### src/rtl/controle_reposicao_rolhas.sv
// controle_reposicao_rolhas
// Cork-supply controller for the wine conveyor line. Owns the magazine cork
// count and the reserve stock count, serves consumption requests from the
// process FSM, accepts operator stock additions, and runs an automatic refill
// sequence that pulses the cork dispenser actuator.
//
// Ports:
//   clk              - only clock; all state changes on its rising edge
//   reset            - asynchronous, active-low reset
//   dec_req          - single-cycle request to consume one cork
//   add_stock        - debounced operator level; each rising edge adds a unit
//   start_proc       - enables automatic refill while high
//   contagem         - magazine cork count (0..MAG_MAX)
//   estoque          - reserve stock units (0..STOCK_MAX)
//   dec_ack          - registered pulse: the consumption request was accepted
//   disp_acionado    - dispenser actuator drive
//   LED_Alarme       - low-supply alarm
//   rolha_disponivel - magazine not empty
module controle_reposicao_rolhas #(
  parameter int MAG_MAX     = 20,
  parameter int LOW_LEVEL   = 5,
  parameter int REFILL_QTY  = 15,
  parameter int STOCK_MAX   = 15,
  parameter int STOCK_INIT  = 5,
  parameter int DISP_CYCLES = 4
) (
  input  logic       clk,
  input  logic       reset,
  input  logic       dec_req,
  input  logic       add_stock,
  input  logic       start_proc,
  output logic [4:0] contagem,
  output logic [3:0] estoque,
  output logic       dec_ack,
  output logic       disp_acionado,
  output logic       LED_Alarme,
  output logic       rolha_disponivel
);

  localparam int TW = (DISP_CYCLES > 1) ? $clog2(DISP_CYCLES) : 1;
  localparam logic [TW-1:0] TIMER_LAST = TW'(DISP_CYCLES - 1);
  localparam logic [TW-1:0] TIMER_ONE  = TW'(1);
  localparam logic [TW-1:0] TIMER_ZERO = TW'(0);
  localparam logic [4:0]    MAG_RST    = 5'(MAG_MAX);
  localparam logic [4:0]    LOW_LVL    = 5'(LOW_LEVEL);
  localparam logic [5:0]    MAG_LIM    = 6'(MAG_MAX);
  localparam logic [5:0]    REFILL_W   = 6'(REFILL_QTY);
  localparam logic [3:0]    STK_RST    = 4'(STOCK_INIT);
  localparam logic [4:0]    STK_LIM    = 5'(STOCK_MAX);

  typedef enum logic [1:0] {
    IDLE     = 2'd0,
    DISPENSE = 2'd1,
    COMMIT   = 2'd2
  } state_t;

  state_t        state;
  state_t        state_next;
  logic [TW-1:0] timer;
  logic          add_sync;
  logic          add_prev;
  logic          add_rise;
  logic          dec_ok;
  logic          trigger;
  logic          commit;
  logic [5:0]    cont_sum;
  logic [4:0]    est_sum;
  logic [4:0]    cont_next;
  logic [3:0]    est_next;

  // An empty magazine silently drops the request (no ack, no wrap).
  assign dec_ok   = dec_req && (contagem != 5'd0);
  // Edge is taken between the two registered copies, so estoque moves one
  // edge after the switch is first sampled high.
  assign add_rise = add_sync && !add_prev;
  assign trigger  = start_proc && (contagem <= LOW_LVL) && (estoque != 4'd0);
  assign commit   = (state == COMMIT);

  assign disp_acionado    = (state == DISPENSE);
  assign rolha_disponivel = (contagem != 5'd0);
  assign LED_Alarme       = (contagem <= LOW_LVL) && (estoque == 4'd0);

  // Refill sequence state register.
  always_ff @(posedge clk or negedge reset) begin
    if (!reset) state <= IDLE;
    else        state <= state_next;
  end

  // Refill sequence next-state decode; DISPENSE cannot be aborted.
  always_comb begin
    state_next = state;
    case (state)
      IDLE: begin
        if (trigger) state_next = DISPENSE;
        else         state_next = IDLE;
      end
      DISPENSE: begin
        if (timer == TIMER_LAST) state_next = COMMIT;
        else                     state_next = DISPENSE;
      end
      COMMIT:  state_next = IDLE;
      default: state_next = IDLE;
    endcase
  end

  // Dispense timer: runs only in DISPENSE, held at zero elsewhere so it is
  // already cleared when a refill starts.
  always_ff @(posedge clk or negedge reset) begin
    if (!reset)                 timer <= TIMER_ZERO;
    else if (state == DISPENSE) timer <= timer + TIMER_ONE;
    else                        timer <= TIMER_ZERO;
  end

  // Registered copies of the operator switch for rising-edge detection.
  always_ff @(posedge clk or negedge reset) begin
    if (!reset) begin
      add_sync <= 1'b0;
      add_prev <= 1'b0;
    end else begin
      add_sync <= add_stock;
      add_prev <= add_sync;
    end
  end

  // Next magazine and stock counts; refill, consumption and stock addition
  // combine in one update and saturate instead of wrapping.
  always_comb begin
    cont_sum = {1'b0, contagem};
    if (commit) cont_sum = cont_sum + REFILL_W;
    else        cont_sum = cont_sum;
    if (dec_ok) cont_sum = cont_sum - 6'd1;
    else        cont_sum = cont_sum;
    if (cont_sum > MAG_LIM) cont_sum = MAG_LIM;
    else                    cont_sum = cont_sum;
    cont_next = cont_sum[4:0];

    est_sum = {1'b0, estoque};
    if (add_rise) est_sum = est_sum + 5'd1;
    else          est_sum = est_sum;
    if (commit && (est_sum != 5'd0)) est_sum = est_sum - 5'd1;
    else                             est_sum = est_sum;
    if (est_sum > STK_LIM) est_sum = STK_LIM;
    else                   est_sum = est_sum;
    est_next = est_sum[3:0];
  end

  // Count registers and the acknowledge pulse.
  always_ff @(posedge clk or negedge reset) begin
    if (!reset) begin
      contagem <= MAG_RST;
      estoque  <= STK_RST;
      dec_ack  <= 1'b0;
    end else begin
      contagem <= cont_next;
      estoque  <= est_next;
      dec_ack  <= dec_ok;
    end
  end

endmodule

### config.mk
export PLATFORM = ihp-sg13g2
export DESIGN_NAME = controle_reposicao_rolhas
export DESIGN_NICKNAME = d
export VERILOG_FILES = /design/src/rtl/controle_reposicao_rolhas.sv
export SDC_FILE = /design/constraint.sdc
export NUM_CORES = 1
export LEC_CHECK = 0
export BUFFER_PORTS_ARGS = -buffer_cell sg13g2_buf_2
export CAP_MARGIN = 20
export CORE_AREA = 35 35 98 101
export CTS_CLUSTER_SIZE = 4
export DETAILED_ROUTE_END_ITERATION = 16
export DIE_AREA = 0 0 133 136
export GPL_TIMING_DRIVEN = 0
export PLACE_DENSITY = 0.71
export SYNTH_ARGS = -nofsm -noshare
export SYNTH_HDL_FRONTEND = slang
export SYNTH_SLANG_ARGS = --single-unit
### constraint.sdc
create_clock -name clk -period 2.23 [get_ports clk]
set_input_delay 0.3345 -clock clk [delete_from_list [all_inputs] [get_ports clk]]
set_output_delay 0.3345 -clock clk [all_outputs]
set_load 0.02 [all_outputs]
==> impl_metrics.csv, run 1 <==
group,metric,value,unit
logic_synthesis,synth_warnings,1,
power_and_ir_drop,p_leak,0.1129,uW
min_path,hp-class,"register to register",
power_and_ir_drop,internal-power,722.0,uW
drt,vias,1077,
die,io_pins,18,
drt,dr.pass1.iters,4,
power_and_ir_drop,clkPwrFrac,9.9,%
critical_path,crit_path_end_kind,"register",
layout,mostFrequentLayoutCell,"buf_2",
layout,stdcell_area,2105,um^2
layout,drive_above_1_share,16.46,%
timing,setup_tns,0,ns
drt,drt_iter0_drc,69,
logic_synthesis,yosys-top-cells-area,"dfrbpq_1, o21ai_1, a21oi_1",
critical_path,critPathSlowestCell,"nand4_1",
power_and_ir_drop,p_per_area,529.1,nW/um^2
logic_synthesis,syn-instance-count,135,
drt,drc,0,
global_routing,grt_max_degree,9,
logic_synthesis,synth_ff_type,"dfrbpq_1",
place,placed_area,2059,um^2
layout,fillerInstances,228,
layout,syn_to_final_growth,13.50,%
power_and_ir_drop,p_comb_share,41.4,%
logic_synthesis,muxShareOfSynthArea,0,%
timing,slew_headroom,88.39,%
clock_network,cts_sinks,16,
global_routing,grt_usage,3.133,%
clock_network,clk_pin_slew,0.06,ns
timing,post-route-period-util,74.07,%
timing,period_minus_slack,1.652,ns
logic_synthesis,synth-xor-area-share,0.7828,%
logic_synthesis,synth_area,1854,um^2
power_and_ir_drop,ir_drop,5.272,mV
drt,routedWlPerCell,25.15,um
critical_path,crit_arrival,1.72,ns
place,dp_cells,159,
layout,fin_util,55.34,%
global_routing,antenna_found_initial,0,
clock_network,clkLatencyLatePin,0.19,ns
critical_path,crit_fanout,8,
clock_network,h-tree-depth,2,
logic_synthesis,synth_compound_area_share,22.69,%
layout,stdcell_count,164,
clock_network,ctsResizeCount,0,
logic_synthesis,synth_nets,140,
drt,drt-vias-per-instance,6.567,
die,die_area,18090,um^2
critical_path,worstPathRequired,2.30,ns
clock_network,holdBufCountCts,0,
die,die_h,136,um
global_routing,grt_pass1_wl,6.321,mm
die,die_w,133,um
place,io_buffers,17,
clock_network,numCtsBuffers,5,
global_routing,grt_overflow,0,
clock_network,cts_setup_buffers,0,
logic_synthesis,yosys.area_share.simple,28.48,%
outcome,status,"finished clean",
layout,layout_common_cells,"buf_2, o21ai_1, nor2_1, dfrbpq_1, a21oi_1",
die,core_area,3803,um^2
run,maxCapViolCount,0,
logic_synthesis,yosysTopAreaCell,"dfrbpq_1",
timing,worstMarginPinSlew,0.2912,ns
critical_path,crit_family,"simple AND/OR/NAND/NOR gates",
drt,finalWirelength,4.124,mm
timing,hold_viol_final,0,
clock_network,cts_buffer_depth,2,
timing,fmax,605.4,MHz
critical_path,cp_slowest_stage_delay,0.31,ns
timing,finalSetupViolations,0,
die,start_util,48.76,%
logic_synthesis,ys_seq_elements,16,
place,gp_congestion,0.4952,
clock_network,cts_tree,"built",
critical_path,crit_path_start_kind,"register",
clock_network,clock-root-buffer,"buf_2",
power_and_ir_drop,seq_power_share,48.7,%
place,hpwl,3.184,mm
critical_path,critPathKind,"register to register",
drt,ant_nets,0,
power_and_ir_drop,p_sw_share,35.15,%
timing,drv_fanout,0,
logic_synthesis,yosysUniqueCellTypes,27,
power_and_ir_drop,finalPower,1114,uW
power_and_ir_drop,p_switching,391.4,uW
critical_path,cpMostUsedCell,"o21ai_1",
die,tap_cells,0,
critical_path,path_buf_inv,2,
critical_path,r2r_setup_slack,0.58,ns
logic_synthesis,syn_area_per_cell,13.74,um^2
global_routing,first_global_vias,1034,
logic_synthesis,ys_seq_area_share,42.27,%
layout,n_antenna_cell,0,
timing,finClkSkew,0.01670,ns
timing,rsz0062_at_grt,"no",
die,row_count,16,
timing,drv_slew,0,
layout,fin_nets,171,
logic_synthesis,synth_top_area_share,42.27,%
logic_synthesis,synth_comb_area_leader,"simple AND/OR/NAND/NOR gates",
critical_path,path_cells,"nand2b_2 > buf_8 > buf_1 > nor2_2 > o21ai_1 > nand4_1 > o21ai_1 > a21oi_1 > o21ai_1",
## path summary, 6_finish.rpt
check | startpoint | to | cells after the start
worst max-delay path | state[0] | contagem[0] | 9
worst min-delay path | add_sync | add_prev | 0
worst max register to register | state[0] | contagem[0] | 9
worst min register to register | add_sync | add_prev | 0
max in group asynchronous | reset | estoque[1] | 3
min in group asynchronous | reset | estoque[0] | 1
## cell usage after synthesis (2+ instances only)
cell and n:
or3_1 2, nor2_1 17, a21oi_1 14, nand2_1 11, inv_1 11, buf_1 2
a221oi_1 3, nand2b_1 9, nand3_1 3, a21o_1 2, a22oi_1 4, nand4_1 2
nor2b_1 3, nor4_1 2, and2_1 3, o21ai_1 20, nor3_1 2, dfrbpq_1 16
## cell type report
class / instances / area (um^2) / area share (%)
sequential: 16 / 783.8 / 37.24
inverter: 11 / 59.88 / 2.845
multi-input combinational: 104 / 963.4 / 45.78
clock buffer: 5 / 45.36 / 2.155
timing repair buffer: 24 / 205.0 / 9.741
buffer: 4 / 47.17 / 2.241
## layer usage
layer | vias up | wire (um) | share of wire, % | GRT usage, %
Metal1 | 537 | - | - | -
Metal3 | 43 | 1974 | 48 | 5.511
Metal5 | - | 0 | 0 | 0
Metal4 | 0 | 158 | 3.8 | 0
Metal2 | 497 | 1990 | 48 | 7.201
## cells by family (layout without fill, tap and decap cells)
kind of cell           Yosys count  count (layout)
AO/OA/AOI/OAI                   43              43
XOR/XNOR                         1               1
buffers and inverters           15              44
flip-flops                      16              16
AND/OR/NAND/NOR                 60              60
## metrics by stage
stage,setup slack [ns],hold WS [ns]
6_report,0.5783,0.2144
5_1_grt,0.4702,0.2038
4_1_cts,0.6047,0.2186
3_5_place_dp,0.5727,0.1995
3_3_place_gp,0.6503,0.1993
2_1_floorplan,0.9501,0.1933
## power by group through the flow
stage                     registers (uW)  clock network [uW]  logic [uW]
after global routing                 550                 125         507
after detailed placement             548                   0         459
after CTS                            543                 114         464
final                                543                 110         461
after global placement               555                   0         431
after floorplan                      561                   0         293
## worst register-to-register path, stage by stage, from the launching register on
cell and delay, ns:
dfrbpq_1 0.24, nand2b_2 0.13, buf_8 0.07, buf_1 0.16, nor2_2 0.12, o21ai_1 0.15
nand4_1 0.31, o21ai_1 0.16, a21oi_1 0.09, o21ai_1 0.10
## flip-flops by register name, indices dropped and copies added (netlist names)
signal	cells
contagem	5
estoque	4
state	2
timer	2
add_prev	1
add_sync	1
dec_ack	1
(Power assumes the default switching activity.)
==> run 2: changes to the inputs <==
Settings changed: ABC_AREA set to 1, PLACE_DENSITY 0.71 to 0.67.
Clock period 2.23 ns to 1.65 ns, I/O delays scaled along.
==> run 2 against run 1 <==
- critical endpoint is now contagem[1]
- sequential power increased by 44%
- clock power rose by 30%
- first-iteration DRC count shrank 64%
==> impl_metrics.csv, run 2 <==
group,metric,value,unit
timing,post-route-period-util,76.36,%
clock_network,h-tree-depth,2,
place,io_buffers,17,
logic_synthesis,synth_warnings,1,
global_routing,grt_overflow,0,
clock_network,clk_pin_slew,0.05,ns
layout,reg_top3,"contagem (5), estoque (4)",
clock_network,cts_tree,"built",
logic_synthesis,syn-instance-count,123,
critical_path,crit_path_end_kind,"register",
die,die_w,133,um
layout,fillerInstances,230,
timing,slew_headroom,90.68,%
critical_path,path_cells,"nand3_1 > nand2_1 > nor2b_2 > nand3_1 > a21oi_1 > nand2_2 > nand2_2 > nor2b_2 > nor2b_1",
drt,finalWirelength,3.260,mm
power_and_ir_drop,ir_drop,3.786,mV
clock_network,cts_buffer_depth,2,
global_routing,grt_pass1_wl,5.104,mm
drt,dr.pass1.iters,4,
clock_network,clkLatencyLatePin,0.19,ns
logic_synthesis,synth_nets,128,
die,io_pins,18,
logic_synthesis,yosysUniqueCellTypes,19,
power_and_ir_drop,seq_power_share,51.2,%
logic_synthesis,yosysMostFrequentCell,"inv_1",
die,start_util,44.61,%
drt,drt-vias-per-instance,5.476,
timing,rsz0062_at_grt,"no",
drt,vias,805,
critical_path,path_buf_inv,0,
critical_path,cp_slowest_stage_delay,0.26,ns
global_routing,grtUsagemetal2,6.389,%
critical_path,worstPathRequired,1.72,ns
layout,multi_input_area,787.5,um^2
drt,metal4_length,29,um
layout,syn_to_final_growth,12.62,%
critical_path,critPathKind,"register to register",
logic_synthesis,synthTopCellsByCount,"inv_1, nor2_1, dfrbpq_1, nand2_1",
timing,drv_fanout,0,
power_and_ir_drop,p_comb_share,39.4,%
clock_network,ctsResizeCount,0,
global_routing,use_metal4,0,%
timing,period_minus_slack,1.260,ns
drt,ant_nets,0,
layout,n_antenna_cell,0,
critical_path,crit_fanout,7,
critical_path,critPathSlowestCell,"dfrbpq_1",
global_routing,grt_max_degree,9,
power_and_ir_drop,p_per_area,798.3,nW/um^2
logic_synthesis,ys_seq_elements,16,
clock_network,clock-root-buffer,"buf_2",
clock_network,cts_setup_buffers,0,
logic_synthesis,yosys-top-cells-area,"dfrbpq_1, nor2_1, nand2_1",
clock_network,holdBufCountCts,0,
run,maxCapViolCount,0,
die,row_count,16,
place,dp_cells,142,
drt,routedWlPerCell,22.18,um
critical_path,crit_arrival,1.33,ns
layout,fin_nets,154,
drt,drc,0,
global_routing,use_metal3,4.456,%
drt,wirelength_metal2,1.774,mm
drt,metal3_length,1.456,mm
place,gp_congestion,0.4861,
timing,fmax,793.7,MHz
timing,worstMarginPinSlew,0.2336,ns
place,hpwl,2.732,mm
power_and_ir_drop,clkPwrFrac,9.4,%
die,core_area,3803,um^2
layout,drive_above_1_share,24.49,%
clock_network,numCtsBuffers,5,
global_routing,grt_usage,2.657,%
min_path,hp-class,"input pin to register",
critical_path,crit_family,"simple AND/OR/NAND/NOR gates",
logic_synthesis,yosysTopAreaCell,"dfrbpq_1",
layout,fin_util,50.24,%
timing,finClkSkew,0.005412,ns
drt,drt_iter0_drc,25,
layout,layout_common_cells,"buf_2, inv_1, nor2_1, nand2_1, dfrbpq_1",
logic_synthesis,ys_seq_area_share,46.20,%
logic_synthesis,synth_ff_type,"dfrbpq_1",
timing,finalSetupViolations,0,
die,die_area,18090,um^2
layout,stdcell_count,147,
die,tap_cells,0,
timing,drv_slew,0,
timing,hold_viol_final,0,
power_and_ir_drop,p_leak,0.1254,uW
clock_network,cts_sinks,16,
logic_synthesis,synth_top_area_share,46.20,%
layout,mostFrequentLayoutCell,"buf_2",
die,die_h,136,um
layout,regArea,783.8,um^2
critical_path,crit_path_start_kind,"register",
power_and_ir_drop,p_sw_share,34.12,%
outcome,status,"finished clean",
logic_synthesis,synth_area,1696,um^2
timing,setup_tns,0,ns
power_and_ir_drop,p_switching,520.4,uW
layout,largest_register_ffs,5,
logic_synthesis,syn_area_per_cell,13.79,um^2
power_and_ir_drop,internal-power,1005,uW
global_routing,top_usage_layer,"Metal2",
layout,regMostFlops,"contagem",
global_routing,first_global_vias,856,
global_routing,antenna_found_initial,0,
[run 2: cell families after synthesis]
kind of cell | after synthesis | share of synthesized area [%]
xor gates and xnor gates | 7 | 5.989
DFF | 16 | 46.20
AOI/OAI and AO/OA | 12 | 6.417
buffers and inverters | 21 | 7.380
and+or+nand+nor | 67 | 34.01
[run 2: area by class of cell]
type / instances / share of cell area, %
sequential: 16 / 41.03
inverter: 21 / 6.553
clock buffer: 5 / 2.374
multi-input combinational: 86 / 41.22
timing repair buffer: 19 / 8.832
[run 2: power by group through the flow]
stage               Sequential, uW  Clock [uW]  Combinational [uW]
floorplan                      800           0                 405
global placement               784           0                 595
detailed placement             788           0                 612
CTS                            782         147                 614
global route                   793         163                 684
finish                         781         143                 601
[run 2: through the flow]
step	instance area (um^2)	setup slack (ns)	hold slack (ns)	power, uW
3_5_place_dp	1865	0.3873	0.2032	1400
6_report	1911	0.3901	0.1478	1525
4_1_cts	1911	0.3960	0.1398	1543
2_1_floorplan	1696	0.4381	0.1930	1205
3_3_place_gp	1851	0.4246	0.1987	1379
5_1_grt	1911	0.2336	0.1199	1640
[run 2: final timing paths]
| path | to | slack, ns | startpoint | cells after the start |
|---|---|---|---|---|
| hold reg to reg | add_prev | 0.21 | add_sync | 0 |
| setup reg to reg | contagem[1] | 0.39 | state[1] | 9 |
| max in group asynchronous | add_sync | 0.85 | reset | 3 |
| setup / recovery | contagem[1] | 0.39 | state[1] | 9 |
| min in group asynchronous | estoque[3] | 0.23 | reset | 1 |
| hold / removal | add_sync | 0.15 | add_stock | 1 |
[run 2: metal layers]
layer	up-vias	part of all wire, %
Metal4	0	0.89
Metal2	354	54
Metal1	445	-
Metal5	-	0
Metal3	6	45
